<file path="src/rtl/lens_cmd_sequencer.sv">
// lens_cmd_sequencer: lens command front-end producing start/clear pulses with settle hold-off (optional idle auto-clear via LENS_AUTO_CLEAR_EN)
module lens_cmd_sequencer #(
  parameter int PULSE_LEN = 2,
  parameter int SETTLE_CYCLES = 10860050,
  parameter int CNT_W = 24,
  parameter int AUTO_CLEAR_CYCLES = 16000000
) (
  input  logic       clk,
  input  logic       rst,
  input  logic       cmd_valid,
  input  logic [2:0] cmd_code,
  output logic       cmd_ready,
  output logic       l_start,
  output logic       r_start,
  output logic       l_clear,
  output logic       r_clear,
  output logic       busy,
  output logic       l_dark,
  output logic       r_dark,
  output logic       cmd_err
);
  typedef enum logic [1:0] {IDLE, PULSE, SETTLE} state_t;
  state_t state, state_n;
  logic [CNT_W-1:0] cnt, cnt_n;
  logic [3:0] pls, pls_n;
  logic l_dark_n, r_dark_n, accept, auto_go, l_tgt, r_tgt, l_act, r_act;
  logic [2:0] code;
  assign accept = cmd_valid && cmd_ready;
`ifdef LENS_AUTO_CLEAR_EN
  logic [CNT_W-1:0] idle_cnt;
  assign auto_go = state == IDLE && cmd_ready && (l_dark || r_dark) &&
                   idle_cnt == CNT_W'(AUTO_CLEAR_CYCLES - 1);
  always_ff @(posedge clk)
    if (rst || state != IDLE || !cmd_ready || accept || auto_go || !(l_dark || r_dark)) idle_cnt <= '0;
    else idle_cnt <= idle_cnt + 1'b1;
`else
  assign auto_go = 1'b0;
`endif
  // an auto-clear is an internal clear-both; an external accept always takes priority
  assign code  = accept ? cmd_code : 3'b110;
  assign l_tgt = code == 3'b111 ? !l_dark : code inside {3'b001, 3'b011} ? 1'b1 :
                 code inside {3'b100, 3'b110} ? 1'b0 : l_dark;
  assign r_tgt = code == 3'b111 ? !r_dark : code inside {3'b010, 3'b011} ? 1'b1 :
                 code inside {3'b101, 3'b110} ? 1'b0 : r_dark;
  assign l_act = (accept || auto_go) && l_tgt != l_dark;
  assign r_act = (accept || auto_go) && r_tgt != r_dark;
  assign {l_start, r_start, l_clear, r_clear} = pls;
  always_comb begin
    state_n  = state;
    cnt_n    = cnt;
    pls_n    = pls;
    l_dark_n = l_dark;
    r_dark_n = r_dark;
    if (state == IDLE) begin
      if (l_act || r_act) begin
        state_n  = PULSE;
        cnt_n    = '0;
        pls_n    = {l_act && l_tgt, r_act && r_tgt, l_act && !l_tgt, r_act && !r_tgt};
        l_dark_n = l_tgt;
        r_dark_n = r_tgt;
      end
    end else if (cnt == CNT_W'(state == PULSE ? PULSE_LEN - 1 : SETTLE_CYCLES - 1)) begin
      state_n = state == PULSE ? SETTLE : IDLE;
      cnt_n   = '0;
      pls_n   = '0;
    end else cnt_n = cnt + 1'b1;
  end
  always_ff @(posedge clk)
    if (rst) begin
      state     <= IDLE;
      cnt       <= '0;
      pls       <= '0;
      l_dark    <= 1'b0;
      r_dark    <= 1'b0;
      cmd_err   <= 1'b0;
      cmd_ready <= 1'b0;
      busy      <= 1'b0;
    end else begin
      state     <= state_n;
      cnt       <= cnt_n;
      pls       <= pls_n;
      l_dark    <= l_dark_n;
      r_dark    <= r_dark_n;
      cmd_err   <= accept && cmd_code == 3'b000;
      cmd_ready <= state_n == IDLE;
      busy      <= state_n != IDLE;
    end
endmodule

</file>
<file path="config.mk">
export PLATFORM = asap7
export DESIGN_NAME = lens_cmd_sequencer
export DESIGN_NICKNAME = d
export VERILOG_FILES = /design/src/rtl/lens_cmd_sequencer.sv
export SDC_FILE = /design/constraint.sdc
export NUM_CORES = 1
export LEC_CHECK = 0
export ABC_AREA = 1
export BUFFER_PORTS_ARGS = -buffer_cell BUFx4_ASAP7_75t_R
export CORE_ASPECT_RATIO = 1.4
export CORE_UTILIZATION = 30
export CORNER = WC
export CTS_CLUSTER_DIAMETER = 50
export CTS_CLUSTER_SIZE = 8
export DETAILED_ROUTE_END_ITERATION = 8
export GPL_ROUTABILITY_DRIVEN = 0
export PLACE_DENSITY_LB_ADDON = 0.2
export SLEW_MARGIN = 20
export SYNTH_ARGS = -nofsm -noshare
export SYNTH_HDL_FRONTEND = slang
export SYNTH_SLANG_ARGS = --single-unit
</file>
<file path="constraint.sdc">
# times in ps, capacitances in fF
create_clock -name clk -period 1125 [get_ports clk]
set_input_delay 0 -clock clk [delete_from_list [all_inputs] [get_ports clk]]
set_output_delay 0 -clock clk [all_outputs]
set_load 10 [all_outputs]
</file>
==> flow_metrics.py, run 1 <==
metrics = {
    "yosys": {
        "synthCells": 310,
        "synth_top_cell_area_share": 0.2887,
        "yosysMostFrequentCell": "NAND2x1",
        "syn-num-nets": 316,
        "ys_types": 27,
        "synthTopCellsByArea": "DFFHQNx1 29%, NAND2x1 13%, AOI21x1 12%, INVx1 6.1%, NOR2x1 5.7%",
        "ys_ff_latch": 35,
        "syn_avg_cell_area_sq_um": 0.1141,
        "synth_ff_type": "DFFHQNx1",
        "async_reset_ff_frac": 0,
        "synth_commonest_cells": "54 x NAND2x1, 49 x INVx1, 35 x AOI21x1, 35 x DFFHQNx1, 23 x NOR2x1",
        "seq_area_frac_synth": 0.2887,
        "yosys_warnings": 1,
        "syn_area_sq_um": 35.36,
        "yosysTopAreaCell": "DFFHQNx1",
    },
    "place": {
        "dp_hpwl_microns": 525.5,
        "dp.cells": 410,
        "io_buffers": 14,
    },
    "floorplan": {
        "fp.dieH_microns": 14.85,
        "die_x_microns": 11.18,
        "core_area_sq_um": 115.8,
        "num_rows": 47,
        "ioPinCount": 15,
        "dieArea_sq_um": 165.9,
        "initial_core_util": 0.3053,
    },
    "clock_tree": {
        "cts_setup_buffers": 0,
        "cts_resized": 0,
        "cts_buffer_depth": 2,
        "ctsHtreeMaxLevel": 2,
        "cts.sinks": 35,
        "cts_tree": "done",
        "cts_root_buf": "BUFx4",
        "clock_latency_ps": 82,
        "cts_buffers": 5,
        "clkTransAtPathRegs_ps": 39,
    },
    "sta": {
        "min_period_over_period": 0.4510,
        "setup_violations": 0,
        "rsz0062_at_grt": "false",
        "finalHoldViolCount": 0,
        "relSlewSlack": 0.3878,
        "setup_tns_ps": 0,
        "clock.fmax_mhz": 1971,
        "worst_slew_pin_slew_ps": 195.9,
        "finalCriticalPeriod_ps": 507.4,
        "clock_skew_ps": 5.332,
        "drv_slew": 0,
    },
    "finish": {
        "drive_above_1_share": 0.1915,
        "antenna_cells": 0,
        "area_delta_synth_final_pct": 13.73,
        "fin_cells": 423,
        "nets": 334,
    },
    "global_route": {
        "grt_pass1_vias": 2354,
        "grt.overflow.total": 0,
        "grt_usage": 0.05367,
        "grt_pass1_wl_microns": 1121,
        "grt_max_degree": 28,
    },
    "pwr": {
        "p_per_area_nw_per_um2": 1594,
        "p_leak_nw": 487.8,
        "ir_worst_vdd_v": 0.0005318,
        "power_mw": 0.06411,
    },
    "worst_setup_path": {
        "worstPathRequired_ps": 1183,
        "endpoint_kind": "flop",
        "arrival_ps": 566,
        "slowest_delay_ps": 118,
        "crit_type": "flop to flop",
        "crit_chain": "NOR3x1 -> NAND2x1 -> INVx1 -> NOR2x1 -> AOI21x1 -> AOI211x1 -> BUFx2 -> NAND2x1 -> AOI21x1",
        "path_max_fanout": 13,
        "start_kind": "flop",
        "crit_family": "simple AND/OR/NAND/NOR gates",
        "crit_path_top_delay_cell": "DFFHQNx1",
        "path_buf_inv": 2,
    },
    "outcome": {
        "status": "finished clean",
    },
    "routing": {
        "highest_layer": "M5",
        "wirelength_m2_microns": 256,
        "drt_pass1_iterations": 2,
        "drc": 0,
        "wl_per_cell_microns": 1.615,
        "m4_length_microns": 23,
        "drtAntennaViolNets": 0,
        "drt-initial-drc-count": 46,
        "avgViaCountPerCell": 5.541,
        "vias": 2344,
        "route.m3.wl_microns": 387,
        "finalWirelength_microns": 683,
    },
    "job": {
        "cap_violations": 0,
    },
    "worst_hold_path": {
        "hold_class": "input port to flop",
    },
}
cell usage in the layout, fill, tap and decap left out, types with 3 or more instances in the layout:
cell and count:
INVx1 49, OAI21x1 14, BUFx2 7, AO21x1 7, NAND2x2 3, INVx2 5, OR3x1 18, NAND2x1 54
AOI21x1 35, BUFx4 19, AND2x2 12, NOR2x2 3, NAND3x1 12, AND4x1 3, OA21x2 5, INVx3 3
AND3x1 11, DFFHQNx1 35, NOR2x1 23
cell type report:
class | count | area [sq um]
Fill cell | 616 | 75.60
Multi-Input combinational cell | 209 | 21.64
Timing Repair Buffer | 21 | 1.939
Tap cell | 94 | 2.741
Inverter | 56 | 2.595
Sequential cell | 35 | 10.21
Clock buffer | 6 | 0.9477
Clock inverter | 2 | 0.1458
path summary, 6_finish.rpt:
kind / from / end / slack (ps) / cells past startpoint
setup / recovery: cmd_ready / cnt[21] / 618 / 9
hold / removal: cmd_code[2] / cmd_err / 6 / 4
setup reg to reg: cmd_ready / cnt[21] / 618 / 9
hold reg to reg: pls[0] / pls[0] / 94 / 3
worst reg2reg max path, delay by kind of cell, from the launching register on:
kind / cells / stage delay (ps)
and+or+nand+nor: 4 / 166
AOI/OAI and AO/OA: 3 / 88
DFF: 1 / 118
buffers and inverters: 2 / 111
per-layer routing:
metal | track usage | vias up
M6 | 0 | 0
M2 | 0.1021 | 1281
M1 | - | 1019
M3 | 0.1245 | 37
M5 | 0.01821 | 0
M4 | 0.01175 | 7
M7 | 0 | -
power by group:
part | total (mW) | switching [mW] | internal, mW | leakage [nW]
Sequential | 0.0299 | 0.000376 | 0.0294 | 88.7
Clock | 0.0252 | 0.0114 | 0.0138 | 20.3
Combinational | 0.00898 | 0.00598 | 0.00261 | 379
per-stage QoR:
step	worst slack, ps	instance area [sq um]	hold WS [ps]	util
5_1_grt	593.4	40.21	3.789	0.3472
4_1_cts	616.1	40.21	5.149	0.3472
3_5_place_dp	626.7	38.75	62.52	0.3346
2_1_floorplan	654.3	35.36	16.17	-
6_report	617.6	40.21	5.844	0.3472
3_3_place_gp	626.0	38.75	62.79	0.3346
state kept, by name (all words and copies together), names as in the netlist:
register,flops
busy,1
cnt,24
pls,4
l_dark,1
state,2
cmd_ready,1
r_dark,1
cmd_err,1
what timing repair did:
action                                  in CTS  in global routing
endpoints found under the setup margin       0                  0
hold endpoints to repair                    25                  0
hold buffers                                 5                  0
cells by family after synthesis:
kind of cell    count (synthesis)  share of synthesized area
simple gates                  142                     0.3922
buf+inv                        66                    0.09938
compound gates                 65                     0.2107
flops                          35                     0.2887
xor+xnor                        2                   0.009072
Note: power is estimated with default switching activity, not from simulation.
==> run 2, diff against run 1 <==
==> constraint.sdc (replaced) <==
# times in ps, capacitances in fF
create_clock -name clk -period 444 [get_ports clk]
set_input_delay 0 -clock clk [delete_from_list [all_inputs] [get_ports clk]]
set_output_delay 0 -clock clk [all_outputs]
set_load 10 [all_outputs]
==> flow_metrics.py, run 2 (synthesis gave the netlist of run 1 again) <==
metrics = {
    "pwr": {
        "power_mw": 0.1539,
        "p_per_area_nw_per_um2": 3555,
        "ir_worst_vdd_v": 0.001337,
        "p_leak_nw": 562.0,
    },
    "worst_setup_path": {
        "reg2reg_to": "l_dark",
        "reg2regPathDepth": 12,
        "arrival_ps": 503,
        "worstPathRequired_ps": 503,
        "start_kind": "flop",
        "r2r_slack_ps": -0.9,
        "path_max_fanout": 4,
        "r2r_start": "cmd_ready",
        "crit_type": "flop to flop",
        "endpoint_kind": "flop",
        "startpoint": "cmd_ready",
    },
    "sta": {
        "setup_violations": 1,
        "clock_skew_ps": 5.048,
        "min_period_over_period": 1.002,
        "clock.fmax_mhz": 2248,
        "finalHoldViolCount": 0,
        "whs_ps": 9.747,
        "finalCriticalPeriod_ps": 444.9,
        "rsz0062_at_grt": "true",
        "relSlewSlack": 0.5350,
        "worst_slew_pin_slew_ps": 148.8,
        "fin_ws_ps": -0.9197,
        "drv_slew": 0,
    },
    "routing": {
        "drtAntennaViolNets": 0,
        "wl_per_cell_microns": 1.603,
        "finalWirelength_microns": 734,
        "drt-initial-drc-count": 39,
        "drc": 0,
        "vias": 2575,
        "drt_pass1_iterations": 2,
        "avgViaCountPerCell": 5.622,
    },
    "finish": {
        "final_core_util": 0.3739,
        "drive_above_1_share": 0.2912,
        "top_register": "cnt",
        "reg_top3": "cnt: 24 flops, pls: 4 flops, state: 2 flops",
        "nets": 369,
        "fillers": 621,
        "fin_cells": 458,
        "area_delta_synth_final_pct": 22.48,
        "layout_commonest_cell": "NAND2x1",
        "final_cell_mix": "51 x NAND2x1, 47 x INVx1, 36 x BUFx2, 35 x AOI21x1, 35 x DFFHQNx1",
        "largest_reg_flops": 24,
        "antenna_cells": 0,
    },
    "floorplan": {
        "num_rows": 47,
        "die_x_microns": 11.18,
        "core_area_sq_um": 115.8,
        "dieArea_sq_um": 165.9,
        "fp.dieH_microns": 14.85,
        "initial_core_util": 0.3053,
        "ioPinCount": 15,
    },
    "clock_tree": {
        "cts_tree": "done",
        "cts_buffers": 5,
        "clock_latency_ps": 81,
        "cts.sinks": 35,
        "clkTransAtPathRegs_ps": 35,
        "cts_root_buf": "BUFx4",
        "ctsHtreeMaxLevel": 2,
        "cts_buffer_depth": 2,
    },
    "place": {
        "io_buffers": 14,
        "pre_cts_ws_ps": -14.26,
        "dp.cells": 441,
        "dp_hpwl_microns": 562.1,
    },
    "outcome": {
        "violations": "negative setup slack",
        "status": "finished with violations",
    },
    "global_route": {
        "grt_max_degree": 28,
        "grt_usage": 0.05708,
        "grtUsagem2": 0.1101,
        "grt-busiest-layer": "M3",
        "use_m4": 0.01420,
        "grtUsagem3": 0.1317,
        "grt_pass1_wl_microns": 1193,
        "grt_pass1_vias": 2545,
        "grt.overflow.total": 0,
    },
    "job": {
        "cap_violations": 0,
    },
    "worst_hold_path": {
        "hold_start": "rst",
        "worstHoldPathCells": 3,
        "hold_end": "cnt[21]",
        "hold_class": "input port to flop",
    },
}
run 2: cell count changes in the layout (fill, tap and decap cells not counted), sizes merged:
| cell | change |
|---|---|
| BUF | +37 |
| INV | -2 |
run 2: worst max-delay path by stage:
stage	end	cells after the start
finish	l_dark	12
global route	l_dark	12
CTS	l_dark	11
detailed placement	l_dark	11
global placement	l_dark	11
floorplan	pls[3]	9
run 2: worst max-delay path, stage by stage (launching register included):
cell	delay (ps)
DFFHQNx1	88
BUFx3	44
NOR2x2	28
NAND3x1	20
NAND2x1	29
INVx1	21
NAND2x1	20
AOI21x1	23
INVx1	23
AOI21x1	34
BUFx3	47
BUFx3	29
AOI21x1	16
run 2: report_power, final:
part	leakage, nW	internal [mW]	switching, mW
sequential	88.7	0.0747	0.000551
clock	14.4	0.0267	0.0255
combinational	459	0.00893	0.0170
total	562	0.110	0.0430
run 2: repair_timing:
action,in CTS,in global routing
pin swaps,4,10
setup buffers,3,1
gates resized for setup,1,5
setup endpoints to repair,12,29
gates cloned,0,0
hold buffers,5,0
endpoints found under the hold margin,24,0
run 2: layout make-up:
class,instances,area [sq um],area share
Clock buffer,8,0.8602,0.01987
Sequential cell,35,10.21,0.2357
Timing Repair Buffer,56,4.782,0.1104
Tap cell,94,2.741,0.06330
Multi-Input combinational cell,209,22.09,0.5101
Inverter,56,2.624,0.06061
run 2: per-layer routing:
metal  up-vias  wire (microns)  part of all wire
M1        1087               -                 -
M2        1412             263              0.36
M3          66             423              0.58
M4          10              32             0.044
M5           0              14             0.019
M6           0               0                 0
M7           -               0                 0
run 2: stage by stage:
step | instance area, sq um | TNS, ps
floorplan | 35.53 | -473.1
global placement | 41.42 | -21.42
detailed placement | 41.42 | -20.13
CTS | 42.92 | 0
global route | 43.30 | -189.7
finish | 43.30 | -0.9197
==> run 3, diff against run 2 <==
--- a/config.mk
+++ b/config.mk
@@ -15,6 +15,7 @@
 export DETAILED_ROUTE_END_ITERATION = 8
 export GPL_ROUTABILITY_DRIVEN = 0
 export PLACE_DENSITY_LB_ADDON = 0.2
+export REMOVE_ABC_BUFFERS = 1
 export SLEW_MARGIN = 20
 export SYNTH_ARGS = -nofsm -noshare
 export SYNTH_HDL_FRONTEND = slang
==> flow_metrics.py, run 3 (synthesis gave the netlist of run 1 again) <==
metrics = {
    "clock_tree": {
        "cts_buffers": 5,
        "clock_latency_ps": 82,
        "cts_tree": "done",
        "cts.sinks": 35,
        "cts_root_buf": "BUFx4",
        "clkTransAtPathRegs_ps": 35,
        "ctsHtreeMaxLevel": 2,
        "cts_buffer_depth": 2,
    },
    "routing": {
        "finalWirelength_microns": 737,
        "avgViaCountPerCell": 5.492,
        "drt_pass1_iterations": 4,
        "wl_per_cell_microns": 1.561,
        "drtAntennaViolNets": 0,
        "vias": 2592,
        "drt-initial-drc-count": 28,
        "drc": 0,
        "m4_length_microns": 30,
        "wirelength_m2_microns": 294,
        "route.m3.wl_microns": 400,
    },
    "sta": {
        "min_period_over_period": 0.9889,
        "worst_slew_pin_slew_ps": 135.1,
        "clock.fmax_mhz": 2278,
        "fin_ws_ps": 4.923,
        "setup_violations": 0,
        "finalCriticalPeriod_ps": 439.1,
        "finalHoldViolCount": 0,
        "drv_slew": 0,
        "clock_skew_ps": 5.620,
        "rsz0062_at_grt": "true",
        "relSlewSlack": 0.5778,
    },
    "floorplan": {
        "ioPinCount": 15,
        "dieArea_sq_um": 165.9,
        "die_x_microns": 11.18,
        "initial_core_util": 0.3053,
        "fp.dieH_microns": 14.85,
        "num_rows": 47,
        "core_area_sq_um": 115.8,
    },
    "place": {
        "dp.cells": 440,
        "pre_cts_ws_ps": -13.47,
        "io_buffers": 14,
        "dp_hpwl_microns": 555.6,
    },
    "worst_setup_path": {
        "worstPathRequired_ps": 523,
        "slowest_delay_ps": 97,
        "crit_path_top_delay_cell": "DFFHQNx1",
        "crit_family": "buffers and inverters",
        "r2r_start": "cmd_ready",
        "arrival_ps": 518,
        "crit_chain": "BUFx6f -> NOR2x2 -> BUFx6f -> NAND3x1 -> NAND3x1 -> NAND3x1 -> AOI211x1 -> BUFx3 -> BUFx6f -> OAI21x1 -> AOI21x1",
        "reg2regPathDepth": 11,
        "startpoint": "cmd_ready",
        "cp.depth": 11,
        "start_kind": "flop",
        "crit_type": "flop to flop",
        "path_buf_inv": 4,
        "path_max_fanout": 5,
        "endpoint_kind": "flop",
    },
    "global_route": {
        "grt-busiest-layer": "M3",
        "use_m4": 0.01469,
        "grt_max_degree": 25,
        "grt.overflow.total": 0,
        "grtUsagem3": 0.1285,
        "grt_pass1_vias": 2576,
        "grt_pass1_wl_microns": 1210,
        "grtUsagem2": 0.1186,
        "grt_usage": 0.05757,
    },
    "finish": {
        "layout_commonest_cell": "INVx1",
        "nets": 383,
        "largest_reg_flops": 24,
        "reg_top3": "cnt: 24 flops, pls: 4 flops, state: 2 flops",
        "top_register": "cnt",
        "fin_cells": 472,
        "area_delta_synth_final_pct": 28.46,
        "final_core_util": 0.3922,
        "final_cell_mix": "47 x INVx1, 46 x NAND2x1, 41 x BUFx2, 35 x AOI21x1, 35 x DFFHQNx1",
        "drive_above_1_share": 0.3307,
        "antenna_cells": 0,
    },
    "outcome": {
        "status": "finished clean",
    },
    "worst_hold_path": {
        "worstHoldPathCells": 4,
        "hold_start": "cmd_code[2]",
        "hold_class": "input port to flop",
    },
    "pwr": {
        "p_leak_nw": 609.7,
        "ir_worst_vdd_v": 0.001413,
        "p_per_area_nw_per_um2": 3793,
    },
    "job": {
        "cap_violations": 0,
    },
}
[run 3: layer usage]
metal | up-vias | share of wire
M1 | 1115 | -
M7 | - | 0
M5 | 2 | 0.016
M2 | 1420 | 0.40
M3 | 44 | 0.54
M6 | 0 | 0
M4 | 11 | 0.041
[run 3: repair_timing]
action	4_1_cts	5_1_grt
gates cloned	2	0
setup buffers	7	7
endpoints found under the hold margin	25	0
setup endpoints to repair	22	29
hold buffers	7	0
resized for setup	3	18
pin swaps	7	18
[run 3: report_power, final]
group	switching [mW]	internal (mW)	total, mW
sequential	0.000612	0.0746	0.0753
combinational	0.0180	0.0113	0.0298
clock	0.0271	0.0399	0.0671
total	0.0457	0.126	0.172
[run 3: cell type report]
class                      count  area (sq um)
fill                         645         70.39
multi-input combinational    209         22.38
sequential                    35         10.21
timing repair buffer          70         6.255
tap                           94         2.741
inverter                      56         2.654
clock buffer                   8         1.181
[run 3: final timing paths]
| path | endpoint | slack (ps) |
|---|---|---|
| worst max-delay path | pls[2] | 5 |
| worst min-delay path | cmd_err | 6 |
| worst max register to register | pls[2] | 5 |
| worst min register to register | pls[3] | 93 |
[run 3: tightest hold or removal path, stage by stage]
cell	delay (ps)
BUFx4	29
NOR3x1	25
AND4x2	30
BUFx2	26
[run 3: through the flow]
step	setup TNS (ps)	hold WS (ps)	total power, mW	instance area (sq um)
global placement	-26.09	63.22	0.1025	41.13
detailed placement	-20.43	62.52	0.1024	41.13
finish	0	5.963	0.1723	45.42
CTS	-4.354	4.177	0.1710	43.71
floorplan	-4044	-8.678	0.09401	34.44
global route	-222.3	4.159	0.1770	45.42
